<file path="src/rtl/vrf_elem_seq.sv">
// Element sequencer in front of the single-port vector element SRAM.
// One SRAM access per element at wrapping addresses; a 2-entry buffer absorbs the read latency.
module vrf_elem_seq #(
    parameter int unsigned DATA_W = 32,
    parameter int unsigned ADDR_W = 5,
    parameter int unsigned LEN_W  = 3
) (
    input  logic              clk,
    input  logic              nrst,
    input  logic              cmd_valid_i,
    output logic              cmd_ready_o,
    input  logic              cmd_write_i,
    input  logic [ADDR_W-1:0] cmd_base_i,
    input  logic [LEN_W-1:0]  cmd_len_i,
    input  logic              wr_valid_i,
    output logic              wr_ready_o,
    input  logic [DATA_W-1:0] wr_data_i,
    output logic              rd_valid_o,
    input  logic              rd_ready_i,
    output logic [DATA_W-1:0] rd_data_o,
    output logic              busy_o,
    output logic              done_o,
    output logic              sram_we_o,
    output logic [ADDR_W-1:0] sram_addr_o,
    output logic [DATA_W-1:0] sram_wdata_o,
    input  logic [DATA_W-1:0] sram_rdata_i
);

    typedef enum logic [1:0] {StIdle, StWrite, StRead, StDone} state_e;

    state_e            state_q, state_d;
    logic [ADDR_W-1:0] base_q, last_addr_q, cur_addr;
    logic [LEN_W-1:0]  len_q, ocnt_q;
    logic [LEN_W:0]    idx_q;
    logic              inflight_q, rd_valid_q, done_q;
    logic [1:0]        count_q, count_d;
    logic [DATA_W-1:0] buf0_q, buf1_q;
    logic              wr_fire, rd_issue, pop, push;
    logic [2:0]        occ, occ_limit;

    always_comb begin
        cmd_ready_o  = (state_q == StIdle);
        busy_o       = (state_q != StIdle);
        wr_ready_o   = (state_q == StWrite);
        wr_fire      = wr_ready_o && wr_valid_i;
        pop          = rd_valid_q && rd_ready_i;
        push         = inflight_q;
        occ          = {1'b0, count_q} + {2'b00, inflight_q};
        occ_limit    = 3'd2 + {2'b00, pop};
        // Issue only when a buffer slot is guaranteed for the returning element.
        rd_issue     = (state_q == StRead) && (idx_q <= {1'b0, len_q}) && (occ < occ_limit);
        cur_addr     = base_q + ADDR_W'(idx_q);
        sram_we_o    = wr_fire;
        sram_addr_o  = (wr_fire || rd_issue) ? cur_addr : last_addr_q;
        sram_wdata_o = wr_fire ? wr_data_i : '0;
        count_d      = count_q + {1'b0, push} - {1'b0, pop};
        rd_valid_o   = rd_valid_q;
        rd_data_o    = buf0_q;
        done_o       = done_q;

        state_d = state_q;
        case (state_q)
            StIdle:  if (cmd_valid_i) state_d = cmd_write_i ? StWrite : StRead;
            StWrite: if (wr_fire && (idx_q == {1'b0, len_q})) state_d = StDone;
            StRead:  if (pop && (ocnt_q == len_q)) state_d = StDone;
            StDone:  state_d = StIdle;
            default: state_d = StIdle;
        endcase
    end

    always_ff @(posedge clk or negedge nrst) begin
        if (!nrst) begin
            state_q     <= StIdle;
            base_q      <= '0;
            len_q       <= '0;
            idx_q       <= '0;
            ocnt_q      <= '0;
            last_addr_q <= '0;
            inflight_q  <= 1'b0;
            count_q     <= '0;
            rd_valid_q  <= 1'b0;
            done_q      <= 1'b0;
            buf0_q      <= '0;
            buf1_q      <= '0;
        end else begin
            state_q    <= state_d;
            done_q     <= (state_d == StDone);
            inflight_q <= rd_issue;
            count_q    <= count_d;
            rd_valid_q <= (count_d != 2'd0);
            if (cmd_ready_o && cmd_valid_i) begin
                base_q <= cmd_base_i;
                len_q  <= cmd_len_i;
                idx_q  <= '0;
                ocnt_q <= '0;
            end
            if (wr_fire || rd_issue) begin
                idx_q       <= idx_q + 1'b1;
                last_addr_q <= cur_addr;
            end
            if (pop) ocnt_q <= ocnt_q + 1'b1;
            case ({push, pop})
                2'b10: begin
                    if (count_q == 2'd0) buf0_q <= sram_rdata_i;
                    else                 buf1_q <= sram_rdata_i;
                end
                2'b01: buf0_q <= buf1_q;
                2'b11: begin
                    if (count_q == 2'd1) begin
                        buf0_q <= sram_rdata_i;
                    end else begin
                        buf0_q <= buf1_q;
                        buf1_q <= sram_rdata_i;
                    end
                end
                default: ;
            endcase
        end
    end

endmodule

</file>
<file path="config.mk">
export PLATFORM = asap7
export DESIGN_NAME = vrf_elem_seq
export DESIGN_NICKNAME = d
export VERILOG_FILES = /design/src/rtl/vrf_elem_seq.sv
export SDC_FILE = /design/constraint.sdc
export NUM_CORES = 1
export LEC_CHECK = 0
export BUFFER_PORTS_ARGS = -buffer_cell BUFx2_ASAP7_75t_R
export CAP_MARGIN = 5
export CELL_PAD_IN_SITES_DETAIL_PLACEMENT = 0
export CELL_PAD_IN_SITES_GLOBAL_PLACEMENT = 1
export CORE_MARGIN = 2
export CORE_UTILIZATION = 38
export CORNER = BC
export DETAILED_ROUTE_END_ITERATION = 10
export PLACE_DENSITY = 0.79
export SKIP_LAST_GASP = 1
export SLEW_MARGIN = 20
export SYNTH_ARGS = -nofsm -noshare
export SYNTH_HDL_FRONTEND = slang
export SYNTH_SLANG_ARGS = --single-unit
</file>
<file path="constraint.sdc">
# times in ps, capacitances in fF
create_clock -name clk -period 200 [get_ports clk]
set_input_delay 10 -clock clk [delete_from_list [all_inputs] [get_ports clk]]
set_output_delay 10 -clock clk [all_outputs]
set_load 3 [all_outputs]
</file>
Word level (Yosys, flattened, before mapping) --
Cells that the tools add are included.
Storage, ports and cells: bits in registers 91, input port bits 78, output and inout port bits 75, logic and storage cells 69
Operators by class: $add $sub $neg 7, order comparisons 2, equality and inequality tests 13, mux-type cells 17, reductions and logical operators 18
Operator list (count):
- $mux W32 | 5
- $pmux W32 S3 | 1
- $pmux W32 S2 | 1
- $eq A2 B2 Y1 const B | 5
- $reduce_bool A2 Y1 | 5
- $mux W2 | 4
- $mux W4 | 2
- $pmux W2 S4 | 1
- $logic_and A1 B1 Y1 | 7
- $eq A2 B1 Y1 const B | 3
- $mux W3 | 2
- $ne A2 B2 Y1 const B | 3
- $add A5 B4 Y5 | 1
- $mux W5 | 1
- $add A4 B1 Y4 const B | 1
- $eq A4 B3 Y1 | 1
- $le A4 B3 Y1 | 1
- $logic_not A2 Y1 | 2
- $add A2 B1 Y3 | 1
- $add A2 B1 Y3 const A | 1
- $add A3 B1 Y3 const B | 1
- $eq A3 B3 Y1 | 1
- $lt A3 B3 Y1 | 1
- $reduce_and A3 Y1 | 1
- other kinds (5) | 5

Logic depth before layout (Yosys ltp) --
Gate-level depths: netlist of the first run.
word-level depth 6, depth in mapped cells 8

Least setup slack after synthesis of the first run --
Ideal clock, no wire load.
path type reg2reg, start register idx_q[2], end register last_addr_q[1], library setup time 15.4 ps, data arrival time 195.5 ps, required time 184.6 ps, slack -10.9 ps, cell stages (with the launch flop) 9, path buffers 2, period minus slack after synthesis 210.9 ps, cell sequence DFFASRHQNx1 > INVx2 > AO22x1 > OAI22x1 > AO32x1 > BUFx6f > BUFx12f > NAND2x1 > OA21x2
On the way: longest elaborated chain between the ends 5
Ends and longest elaborated chain:
- start: declaration | RTL line 34 | logic [LEN_W:0] idx_q;
- start signal: assignment | RTL line 98 | idx_q <= idx_q + 1'b1;
- $le A4 B3 Y1 | RTL line 51 | rd_issue = (state_q == StRead) && (idx_q <= {1'b0, len_q}) && (occ < occ_limit);
- $logic_and A1 B1 Y1 (2 in a row) | RTL line 51
- $logic_or A1 B1 Y1
- $mux W5
- via sram_addr_o[1] | RTL line 24 | output logic [ADDR_W-1:0] sram_addr_o,
- end signal: assignment | RTL line 99 | last_addr_q <= cur_addr;
- end: declaration | RTL line 32 | logic [ADDR_W-1:0] base_q, last_addr_q, cur_addr;
The timed path passes the listed nets, and every way through them passes these cells. A chain may end at the register's enable or synchronous reset.

Worst setup path after layout of the first run --
start register idx_q[1], end output port sram_addr_o[1]
On the way: longest elaborated chain between the ends 5, elaborated cells between the ends (all ways) 6, classes of those cells add/sub: 1; order compare: 1; mux: 1; reduce/logical: 3
Ends and longest elaborated chain:
- $le A4 B3 Y1 | RTL line 51
- $logic_and A1 B1 Y1 (2 in a row) | RTL line 51
- $logic_or A1 B1 Y1 | RTL line 54 | sram_addr_o = (wr_fire || rd_issue) ? cur_addr : last_addr_q;
- $mux W5 (*)
- end: declaration | RTL line 24
Mark *: on every way between the ends. The rest lies on a longest branch, timed or not.

==> results of run 1 <==
==> worst min-delay path by stage <==
stage,startpoint,endpoint,slack [ps],depth (start not counted)
CTS,cmd_write_i,state_q[1],0.4,5
detailed placement,cmd_len_i[2],len_q[2],25,2
global route,cmd_write_i,state_q[1],0.8,5
floorplan,nrst,base_q[0],-7,0
global placement,cmd_base_i[0],base_q[0],25,2
finish,cmd_write_i,state_q[1],3,5
==> timing repair <==
| action | CTS | global route |
|---|---|---|
| setup endpoints to repair | 39 | 56 |
| setup buffers | 1 | 7 |
| pin swaps | 1 | 5 |
| endpoints found under the hold margin | 101 | 0 |
| hold buffers | 129 | 0 |
| cloned | 5 | 2 |
| resized for setup | 62 | 60 |
==> power breakdown <==
group          switching [mW]  internal [mW]  total (mW)
combinational            1.08           1.27        2.34
sequential              0.271           1.14        1.41
clock                   0.260          0.137       0.397
total                    1.61           2.54        4.15
==> critical path: cells and delay by family (launching register included) <==
family | cells | cell delay (ps)
AOI/OAI and AO/OA | 4 | 79
buffers and inverters | 4 | 60
and+or+nand+nor | 1 | 8
DFF | 1 | 49
==> per-layer routing <==
metal	up-vias	part of all wire [%]
M1	2272	-
M3	353	49
M7	-	0
M5	0	5.8
M2	3028	36
M4	115	8.9
M6	0	0
==> synthesized netlist by cell type <==
library cell,number,area share (%)
AND2x2,37,4.7
AND2x4,1,0.21
AND3x1,6,0.75
AND4x2,2,0.34
AO21x1,111,14
AO21x2,2,0.29
AO221x1,1,0.21
AO221x2,2,0.46
AO22x1,1,0.19
AO32x1,3,0.50
AOI211x1,1,0.25
AOI21x1,3,0.50
BUFx12f,1,0.38
BUFx2,22,2.3
BUFx3,4,0.50
BUFx6f,4,0.84
DFFASRHQNx1,91,50
FAx1,2,0.59
INVx1,43,2.7
INVx2,2,0.17
INVx4,2,0.25
MAJx2,2,0.38
NAND2x1,7,0.88
NOR2x1,113,14
OA211x2,1,0.17
OA21x2,5,0.73
OA221x2,1,0.34
OA222x2,1,0.25
OAI21x1,3,0.50
OAI22x1,1,0.21
OR2x2,1,0.13
OR4x1,1,0.15
TIEHIx1,1,0.063
XNOR2x2,8,1.8
XOR2x2,2,0.46
==> kinds of logic (layout without fill, tap and decap cells) <==
| kind of cell | Yosys count | in the layout | synth area share [%] |
|---|---|---|---|
| adder cells (fa/ha/maj) | 4 | 4 | 0.965 |
| AND/OR/NAND/NOR | 168 | 168 | 21.3 |
| flip-flops | 91 | 91 | 49.6 |
| XOR/XNOR | 10 | 10 | 2.31 |
| buffers and inverters | 78 | 397 | 7.15 |
| other | 1 | 91 | 0.0629 |
| AO/OA/AOI/OAI | 136 | 136 | 18.6 |
==> layout by cell type, fill, tap and decap left out, types with 18 or more instances in the layout <==
master	synthesis	final
AND2x2	37	18
AND2x4	1	20
AO21x1	111	110
BUFx2	22	246
BUFx3	4	31
BUFx6f	4	53
DFFASRHQNx1	91	91
INVx1	43	42
NOR2x1	113	112
TIEHIx1	1	91
==> per-stage QoR <==
step	area (um2)	TNS [ps]	hold WS, ps
final	106	-511	2.71
after global routing	106	-815	0.797
after CTS	102	-500	0.374
after detailed placement	88.7	-18.4	25.0
after global placement	88.7	-12.1	24.9
after floorplan	73.5	-19.9	-6.90
==> sequential cells by signal (all words and copies together) (netlist names), 2 cells and up <==
register	flops
base_q	5
state_q	2
count_q	2
idx_q	4
last_addr_q	5
rd_data_o	32
buf1_q	32
len_q	3
ocnt_q	3
==> final cells by class <==
cell class / instances / area (um2)
clock inverters: 6 / 0.583
tie cells: 91 / 3.98
multi-input cells: 318 / 31.4
repair buffers: 334 / 29.3
clock buffers: 10 / 0.991
fillers: 940 / 72.1
flip-flops and latches: 91 / 34.5
inverters: 47 / 2.19
well taps: 98 / 2.86
==> metrics.md, run 1 <==
| Metric | Value |
|---|---|
| Most Crowded Layer GR | `M2` |
| Vertical extent of the die | `~18 um` |
| Post-synthesis instance area | `~70 um2` |
| Wire length of the first global-routing pass | `about 2800 um` |
| Number of global-route vias before repair | `between 5000 and 6000` |
| Reg-to-reg endpoint | `idx_q[2]` |
| Total vias in the final route | `slightly below 6000` |
| Detail Route M4 WL | `between 150 and 200 um` |
| Lkg Pwr | `between 50 and 60 nW` |
| Core occupancy in the finished layout | `between 50% and 60%` |
| H-tree lvl count | `3` |
| Yosys cell types | `35` |
| Die width | `between 15 and 20 um` |
| M2 Resource Use GR | `between 10% and 20%` |
| Number of placed cells counting well taps | `between 800 and 900` |
| Cell with the biggest individual delay on the critical path | `DFFASRHQNx1` |
| Pin slew with the least headroom to its limit | `just over 90 ps` |
| I/O Pins | `between 150 and 200` |
| Clock input transition at the sequential cells of the worst setup and hold paths | `22 ps` |
| Setup crit start | `idx_q[1]` |
| Run status | `finished with violations` |
| Peak supply drop | `around 0.0090 V` |
| Endpoints failing setup | `43` |
| CTS max path bufs | `2` |
| Cell with the most instances on the worst path | `BUFx6f` |
| Critical path start-end classification | `register to output pin` |
| Overall routing resource usage | `under 10%` |
| GPL Wtd Cong | `about 0.55` |
| Total of max-cap violations | `0` |
| Mean number of vias per cell | `5.80` |
| Setup repair after global routing missed its margin | `true` |
| Cell at the root of the clock tree | `BUFx4` |
| GRT Residual Overflow | `0` |
| Share of the yosys chip area belonging to registers | `about half` |
| Detail Route M3 WL | `884 um` |
| Drc violations | `0` |
| Cells along the critical path | `INVx2 -> BUFx6f -> OA211x2 -> OAI22x1 -> AO32x1 -> BUFx6f -> NAND2x1 -> OA21x2 -> BUFx6f` |
| Launching element type of the critical path | `register` |
| Core area | `178 um2` |
| Iter 0 DRT Violations | `120` |
| Sinks on the clock net | `between 90 and 100` |
| Final Total Pwr | `4.15 mW` |
| Fin crit share | `130%` |
| Antenna diode count | `0` |
| Total Routed Length | `between 1500 and 2000 um` |
| Number of standard-cell rows in the floorplan | `a little under 50` |
| Post-Syn Area per Cell | `roughly 0.14 um2` |
| Non-filler cells, final | `995` |
| Largest net degree at the start of global routing | `30` |
| Capture point of the worst path | `sram_addr_o[1]` |
| TritonCTS buffer count | `9` |
| Ratio of total power to cell area | `between 30000 and 40000 nW/um2` |
| Slew HR | `71.1%` |
| Critical path's largest stage delay | `49 ps` |
| Register bit total from synthesis | `between 90 and 100` |
| Detailed placer's ending HPWL | `1280 um` |
| Setup slack after placement | `-4.03 ps` |
| Path class of the lowest-slack min-delay path | `primary input to register` |
| Number of optimization iterations in the first detailed-route pass | `3` |
| Gate count of the mapped netlist | `488` |
| Initial Utilization | `39.1%` |
| Critical-path maximum fanout | `6` |
| Kind of end point of the critical path | `output pin` |
| Area added between synthesis and finish | `52.2%` |
| Crit path arrival time | `249 ps` |
| Least setup slack across all paths after layout | `-59.2 ps` |
| Source-to-sink clock delay at the later pin of the worst-skew pair | `50 ps` |
| Warning count from the yosys run | `1` |
| Post-layout min period | `259 ps` |
| Final-report hold violation count | `0` |
| M4 Usage GRT | `under 10%` |
| Net count, final | `just under 1000` |
| Critical register-to-register path startpoint | `idx_q[1]` |
| Register-to-Register Setup Slack | `-26 ps` |
| Clock tree from TritonCTS | `built` |
| M3 Use GR | `roughly 15%` |
| Final clock skew | `~4.2 ps` |
| Final slew viol count | `0` |
| IO Port Bufs | `152` |
| Number of nets with antenna violations after detailed routing | `0` |
| M2 WL | `between 600 and 700 um` |
| Violations in the final reports | `setup timing` |
| Layout cell share with drive strength beyond 1 | `47.5%` |
| Die area | `307 um2` |
| Required @ worst endpoint | `approximately 190 ps` |
| Path depth of the worst reg2reg path | `9` |
| Routed WL per cell | `between 1.5 and 2 um` |
| Top achievable clock speed | `3.86 GHz` |
(Power assumes the default switching activity.)
==> run 2: changes to the inputs <==
Settings changed: ABC_AREA set to 1.
==> run 2 against run 1 <==
  * The run still ends with setup timing unresolved
  * Register-to-register slack gained 13 ps
  * First-iteration DRC count up 29%
  * Core utilization fell by 3.4 points
  * Design area fell by 1.8%
  * Clock-buffer cell count rose by 2
  * Fmax is 1.7% higher
  * Flip-flop and latch count did not move
  * Setup slack better by 4.5 ps
  * Critical path depth increased by 1
  * Non-clock buffer count stayed put
  * Routed wire length is 3.8% higher
  * Clock power rose by 2%
  * Critical path type unchanged
  * Critical endpoint is now sram_addr_o[4]
  * Highest routed layer unchanged
==> metrics.md, run 2 <==
| Metric | Value |
|---|---|
| Share of the yosys chip area belonging to registers | `47.6% (-2.0 points)` |
| Cell at the root of the clock tree | `BUFx4` |
| Number of global-route vias before repair | `5870 (+3.9%)` |
| Switching share of power | `28.5% (-10 points)` |
| Fin crit share | `127% (-2.2 points)` |
| Area added between synthesis and finish | `43.5%` |
| Gate count of the mapped netlist | `490 (+0.41%)` |
| Initial Utilization | `39.1% (about the same)` |
| Total vias in the final route | `6018 (+4.3%)` |
| Lkg Pwr | `67.3 nW (+17%)` |
| Sum Neg Setup Slack | `-518 ps (-6.30 ps)` |
| Launching element type of the critical path | `register` |
| Most area-consuming cells after synthesis | `DFFASRHQNx1 (48%), OA21x2 (9.3%), NAND2x1 (9.1%), AOI22x1 (6.6%), AND3x1 (4.3%)` |
| Final clock skew | `3.62 ps (-0.616 ps)` |
| Post-Syn Area per Cell | `0.148 um2 (+3.7%)` |
| Final slew viol count | `0 (unchanged)` |
| Net count, final | `972 (unchanged)` |
| Top cell type by total area after synthesis | `DFFASRHQNx1` |
| Post-layout min period | `255 ps (-4.46 ps)` |
| Number of nets with antenna violations after detailed routing | `0 (unchanged)` |
| Core area | `185 um2 (+4.1%)` |
| Die area | `317 um2 (+3.2%)` |
| Critical-path maximum fanout | `6 (unchanged)` |
| Critical path's largest stage delay | `52 ps (+3 ps)` |
| Clock Power Share | `35.4% (+26 points)` |
| H-tree lvl count | `3 (unchanged)` |
| Vertical extent of the die | `17.8 um (+1.6%)` |
| Critical path start-end classification | `register to output pin` |
| Least setup slack across all paths after layout | `-54.7 ps (+4.46 ps)` |
| Clock tree from TritonCTS | `built` |
| Largest net degree at the start of global routing | `39 (+30%)` |
| Routed WL per cell | `1.87 um (+3.7%)` |
| Top achievable clock speed | `3.93 GHz (+1.7%)` |
| IO Port Bufs | `152 (unchanged)` |
| Most common cell after layout, fill and taps aside | `BUFx2` |
| Clock input transition at the sequential cells of the worst setup and hold paths | `21 ps (about the same)` |
| Source-to-sink clock delay at the later pin of the worst-skew pair | `49 ps (about the same)` |
| Sinks on the clock net | `91 (unchanged)` |
| CTS max path bufs | `2 (unchanged)` |
| Slew HR | `68.6% (-2.4 points)` |
| Peak supply drop | `0.00382 V (-57%)` |
| Die width | `17.8 um (+1.6%)` |
| Mean number of vias per cell | `6.04 (+4.2%)` |
| Run status | `finished with violations` |
| Iter 0 DRT Violations | `155 (+29%)` |
| Commonest cells after routing, fill and taps aside | `BUFx2 (272), DFFASRHQNx1 (91), TIEHIx1 (91)` |
| Warning count from the yosys run | `1 (unchanged)` |
| Kind of end point of the critical path | `output pin` |
| Internal Dissipation | `813 uW (-68%)` |
| Violations in the final reports | `setup timing` |
| Antenna diode count | `0 (unchanged)` |
| Required @ worst endpoint | `190 ps (about the same)` |
| GPL Wtd Cong | `0.574 (+4.4%)` |
| Number of standard-cell rows in the floorplan | `50 (+2.0%)` |
| List of most frequent post-synthesis cells | `DFFASRHQNx1 (91), NAND2x1 (75), OA21x2 (66)` |
| Ratio of total power to cell area | `10900 nW/um2 (-72%)` |
| Cells along the critical path | `BUFx3 -> NOR2x1 -> NOR2x1 -> NAND2x1 -> INVx1 -> NAND2x1 -> AOI21x1 -> OAI21x1 -> OAI21x1 -> BUFx3` |
| TritonCTS buffer count | `9 (unchanged)` |
| Combinational cell fraction of total power | `14.8% (-42 points)` |
| Share of the synthesized area in the top cell type | `47.6% (-2.0 points)` |
| Layout cell share with drive strength beyond 1 | `49.2% (+1.7 points)` |
| Cell with the biggest individual delay on the critical path | `DFFASRHQNx1` |
| Switching power of the nets | `324 uW (-80%)` |
| Pin slew with the least headroom to its limit | `100 ps (+7.79 ps)` |
| Overall routing resource usage | `6.92% (-0.13 points)` |
| Total of max-cap violations | `0 (unchanged)` |
| Register bit total from synthesis | `91 (unchanged)` |
| Core occupancy in the finished layout | `56.1% (-3.4 points)` |
| I/O Pins | `153 (unchanged)` |
| Drc violations | `0 (unchanged)` |
| Number of optimization iterations in the first detailed-route pass | `4 (+1)` |
| Post-synthesis instance area | `72.4 um2 (+4.2%)` |
| Endpoints failing setup | `40 (-7.0%)` |
| Yosys cell types | `28 (-20%)` |
| Crit path arrival time | `245 ps (-4 ps)` |
| GRT Residual Overflow | `0 (unchanged)` |
| Detailed placer's ending HPWL | `1340 um (+4.7%)` |
| Ys async rst share | `100% (unchanged)` |
| Path class of the lowest-slack min-delay path | `primary input to register` |
| Wire length of the first global-routing pass | `2910 um (+3.8%)` |
| Final-report hold violation count | `0 (unchanged)` |
| Fraction of power consumed by sequential logic | `49.8% (+16 points)` |
| Primary FF master, synth | `DFFASRHQNx1` |
| Total Routed Length | `1860 um (+3.8%)` |
| Setup repair after global routing missed its margin | `true` |
| Count leader, synth | `DFFASRHQNx1` |
-- run 2: layout make-up --
class	instances	area [um2]
Clock inverter	3	0.277
Tap cell	100	2.92
Inverter	61	2.80
Tie cell	91	3.98
Multi-Input combinational cell	304	31.8
Fill cell	937	81.3
Timing Repair Buffer	334	26.4
Sequential cell	91	34.5
Clock buffer	12	1.30
-- run 2: metal layers --
| layer | track usage [%] | wire [um] | vias to the layer above | part of all wire (%) |
|---|---|---|---|---|
| M7 | 0 | 0 | - | 0 |
| M6 | 0 | 0 | 0 | 0 |
| M5 | 2.77 | 111 | 0 | 6.0 |
| M4 | 2.28 | 131 | 120 | 7.0 |
| M3 | 14.6 | 960 | 339 | 52 |
| M2 | 14.0 | 659 | 3254 | 35 |
| M1 | - | - | 2305 | - |
-- run 2: through the flow --
stage | setup WS, ps | instance area [um2] | cells | power, mW | hold WS [ps]
after floorplan | 1.95 | 76.4 | 580 | 0.638 | -6.90
after global routing | -66.8 | 104 | 996 | 1.17 | 0.864
after CTS | -53.1 | 102 | 984 | 1.14 | 2.15
final | -54.7 | 104 | 996 | 1.14 | 4.13
after global placement | -6.69 | 90.2 | 831 | 0.696 | 24.8
after detailed placement | -10.4 | 90.2 | 831 | 0.697 | 24.9
-- run 2: path summary, 6_finish.rpt --
| path | from | to | slack [ps] | cells after the start |
|---|---|---|---|---|
| setup / recovery | idx_q[0] | sram_addr_o[4] | -55 | 10 |
| hold / removal | cmd_valid_i | state_q[0] | 4 | 5 |
| setup reg to reg | rd_valid_o | buf1_q[17] | -13 | 9 |
| hold reg to reg | last_addr_q[1] | last_addr_q[1] | 37 | 1 |
| max in group asynchronous | nrst | rd_data_o[21] | 148 | 5 |
| min in group asynchronous | nrst | rd_data_o[2] | 8 | 5 |
-- run 2: critical path: cells and delay by family (launching register included) --
kind                   cells  cell delay, ps
AOI/OAI and AO/OA          3              52
DFF                        1              52
buffers and inverters      3              47
and+or+nand+nor            4              41
-- run 2: logic make-up (layout without fill, tap and decap cells) --
logic type	after synthesis	in the layout	share of synthesized area, %
adder cells (fa/ha/maj)	2	2	0.564
buffers and inverters	94	410	8.54
AND/OR/NAND/NOR	146	146	17.9
flip-flops	91	91	47.6
other	1	91	0.0604
XOR/XNOR	12	12	2.66
AO/OA/AOI/OAI	144	144	22.6
-- run 2: repair_timing --
item / in CTS / in global routing
resized for setup: 11 / 32
hold endpoints to repair: 102 / 0
setup buffers: 3 / 7
hold buffers: 133 / 0
pin swaps: 3 / 0
endpoints found under the setup margin: 40 / 71
gates cloned: 2 / 5
-- run 2: power by group through the flow --
stage	registers [mW]	logic, mW	clock network, mW
2_1_floorplan	0.582	0.0552	0
3_3_place_gp	0.583	0.113	0
3_5_place_dp	0.583	0.114	0
4_1_cts	0.567	0.167	0.410
5_1_grt	0.567	0.176	0.428
6_report	0.566	0.168	0.403
==> run 3: changes to the inputs <==
Settings changed: RECOVER_POWER set to 100.
==> run 3 against run 2 <==
  * The flow still finishes with violations (setup timing)
  * Via count decreased by 0.18%
  * Sequential power about the same
  * Hold slack lost 0.32 ps
  * Clock-buffer cell count is the same
  * Global-route usage unchanged
  * Flip-flop and latch count is the same
  * Fmax is essentially flat
  * Highest routed layer unchanged
==> metrics.md, run 3 (synthesis results as in run 2) <==
| Metric | Value |
|---|---|
| Vertical extent of the die | `17.8 um (unchanged)` |
| Die width | `17.8 um (unchanged)` |
| Total of max-cap violations | `0 (unchanged)` |
| IO Port Bufs | `152 (unchanged)` |
| Commonest cells after routing, fill and taps aside | `BUFx2 (278), DFFASRHQNx1 (91), TIEHIx1 (91)` |
| Clock tree from TritonCTS | `built` |
| Endpoints failing setup | `79 (+98%)` |
| Mean number of vias per cell | `6.03 (-0.18%)` |
| GRT Residual Overflow | `0 (unchanged)` |
| Setup crit start | `idx_q[0]` |
| Path class of the lowest-slack min-delay path | `primary input to register` |
| Sinks on the clock net | `91 (unchanged)` |
| Ratio of total power to cell area | `11000 nW/um2 (+0.22%)` |
| Final Total Pwr | `1.14 mW (-0.15%)` |
| Detail Route M4 WL | `134 um (+2.3%)` |
| Slew HR | `61.6% (-7.0 points)` |
| Wire length of the first global-routing pass | `2910 um (unchanged)` |
| Peak supply drop | `0.00382 V (about the same)` |
| Initial Utilization | `39.1% (unchanged)` |
| GPL Wtd Cong | `0.574 (unchanged)` |
| Most common cell after layout, fill and taps aside | `BUFx2` |
| Total Routed Length | `1860 um (-0.16%)` |
| Antenna diode count | `0 (unchanged)` |
| Critical register-to-register path startpoint | `rd_valid_o` |
| H-tree lvl count | `3 (unchanged)` |
| Drc violations | `0 (unchanged)` |
| Violations in the final reports | `setup timing` |
| Required @ worst endpoint | `190 ps (about the same)` |
| Number of standard-cell rows in the floorplan | `50 (unchanged)` |
| Crit path arrival time | `245 ps (about the same)` |
| Number of optimization iterations in the first detailed-route pass | `4 (unchanged)` |
| Setup repair after global routing missed its margin | `true` |
| Cell at the root of the clock tree | `BUFx4` |
| Fin crit share | `127% (about the same)` |
| Capture point of the worst path | `sram_addr_o[4]` |
| Pin slew with the least headroom to its limit | `123 ps (+22.4 ps)` |
| Run status | `finished with violations` |
| Hold WS | `3.81 ps (-0.319 ps)` |
| CTS max path bufs | `2 (unchanged)` |
| Clock input transition at the sequential cells of the worst setup and hold paths | `21 ps (about the same)` |
| Path depth of the worst reg2reg path | `9 (unchanged)` |
| Source-to-sink clock delay at the later pin of the worst-skew pair | `49 ps (about the same)` |
| Area added between synthesis and finish | `43.0%` |
| Critical path start-end classification | `register to output pin` |
| Layout cell share with drive strength beyond 1 | `49.1% (-0.11 points)` |
| Number of global-route vias before repair | `5870 (unchanged)` |
| Net count, final | `972 (unchanged)` |
| Core area | `185 um2 (unchanged)` |
| Final clock skew | `3.59 ps (-0.0359 ps)` |
| Reg-to-reg endpoint | `buf1_q[17]` |
| TritonCTS buffer count | `9 (unchanged)` |
| Largest net degree at the start of global routing | `39 (unchanged)` |
| Critical-path maximum fanout | `6 (unchanged)` |
| Number of filler instances in the final layout | `943 (+0.64%)` |
| Iter 0 DRT Violations | `141 (-9.0%)` |
| Least setup slack across all paths after layout | `-54.6 ps (+0.152 ps)` |
| Launching element type of the critical path | `register` |
| Lkg Pwr | `66.6 nW (-1.0%)` |
| Detailed placer's ending HPWL | `1340 um (unchanged)` |
| Register-to-Register Setup Slack | `-30 ps (-17 ps)` |
| Number of nets with antenna violations after detailed routing | `0 (unchanged)` |
| Final slew viol count | `0 (unchanged)` |
| I/O Pins | `153 (unchanged)` |
| Final-report hold violation count | `0 (unchanged)` |
| Routed WL per cell | `1.87 um (-0.16%)` |
| Detail Route M3 WL | `959 um (-0.10%)` |
| Kind of end point of the critical path | `output pin` |
| Top achievable clock speed | `3.93 GHz (about the same)` |
| Setup slack after placement | `-10.4 ps (unchanged)` |
| Overall routing resource usage | `6.92% (unchanged)` |
| Post-layout min period | `255 ps (-0.152 ps)` |
| Die area | `317 um2 (unchanged)` |
| M2 WL | `655 um (-0.61%)` |
| Total vias in the final route | `6007 (-0.18%)` |
run 3: cell types whose count changed in the layout (fill, tap and decap cells not counted):
cell and change:
BUFx2 +6, BUFx3 -2, BUFx6f -4, INVx1 +1, INVx5 -1
run 3: final cells by class:
| class | instances | area (um2) | area share [%] |
|---|---|---|---|
| inverters | 61 | 2.74 | 2.65 |
| clock buffers | 12 | 1.30 | 1.25 |
| tie cells | 91 | 3.98 | 3.84 |
| clock inverters | 3 | 0.277 | 0.268 |
| multi-input cells | 304 | 31.8 | 30.7 |
| flip-flops and latches | 91 | 34.5 | 33.3 |
| repair buffers | 334 | 26.0 | 25.2 |
| well taps | 100 | 2.92 | 2.82 |
run 3: report_power, final:
group	internal, mW	leakage (nW)	switching [mW]
clock	0.165	1.21	0.237
sequential	0.558	11.2	0.00932
combinational	0.0902	54.2	0.0764
total	0.813	66.6	0.323
run 3: routing by layer:
layer,vias to the layer above,share of wire [%],track usage [%]
M7,-,0,0
M6,0,0,0
M5,0,5.9,2.77
M4,120,7.2,2.28
M3,346,52,14.6
M2,3236,35,14.0
M1,2305,-,-
run 3: worst min path at each step:
stage / start / to / cells past startpoint
3_3_place_gp: cmd_base_i[2] / base_q[2] / 2
3_5_place_dp: cmd_base_i[2] / base_q[2] / 2
5_1_grt: cmd_valid_i / state_q[0] / 5
2_1_floorplan: nrst / base_q[0] / 0
6_report: cmd_valid_i / state_q[0] / 5
4_1_cts: cmd_write_i / state_q[1] / 5
run 3: worst max-delay path, stage by stage, from the launching register on:
cell,delay [ps]
DFFASRHQNx1,52
BUFx3,20
NOR2x1,9
NOR2x1,9
NAND2x1,12
INVx1,10
NAND2x1,12
AOI21x1,22
OAI21x1,18
OAI21x1,12
BUFx3,18
run 3: stage by stage:
step | utilization (%) | cell area (um2) | setup TNS, ps | instances
after global routing | 55.9 | 104 | -2093 | 996
final | 55.9 | 104 | -1324 | 996
after detailed placement | 48.7 | 90.2 | -27.6 | 831
after global placement | 48.7 | 90.2 | -16.7 | 831
after floorplan | - | 76.4 | 0 | 580
after CTS | 55.2 | 102 | -265 | 984
run 3: what timing repair did:
item,4_1_cts,5_1_grt
pin swaps,3,0
cloned,2,5
gates resized for setup,11,32
endpoints found under the hold margin,102,0
endpoints found under the setup margin,40,71
setup buffers,3,7
hold buffers,133,0
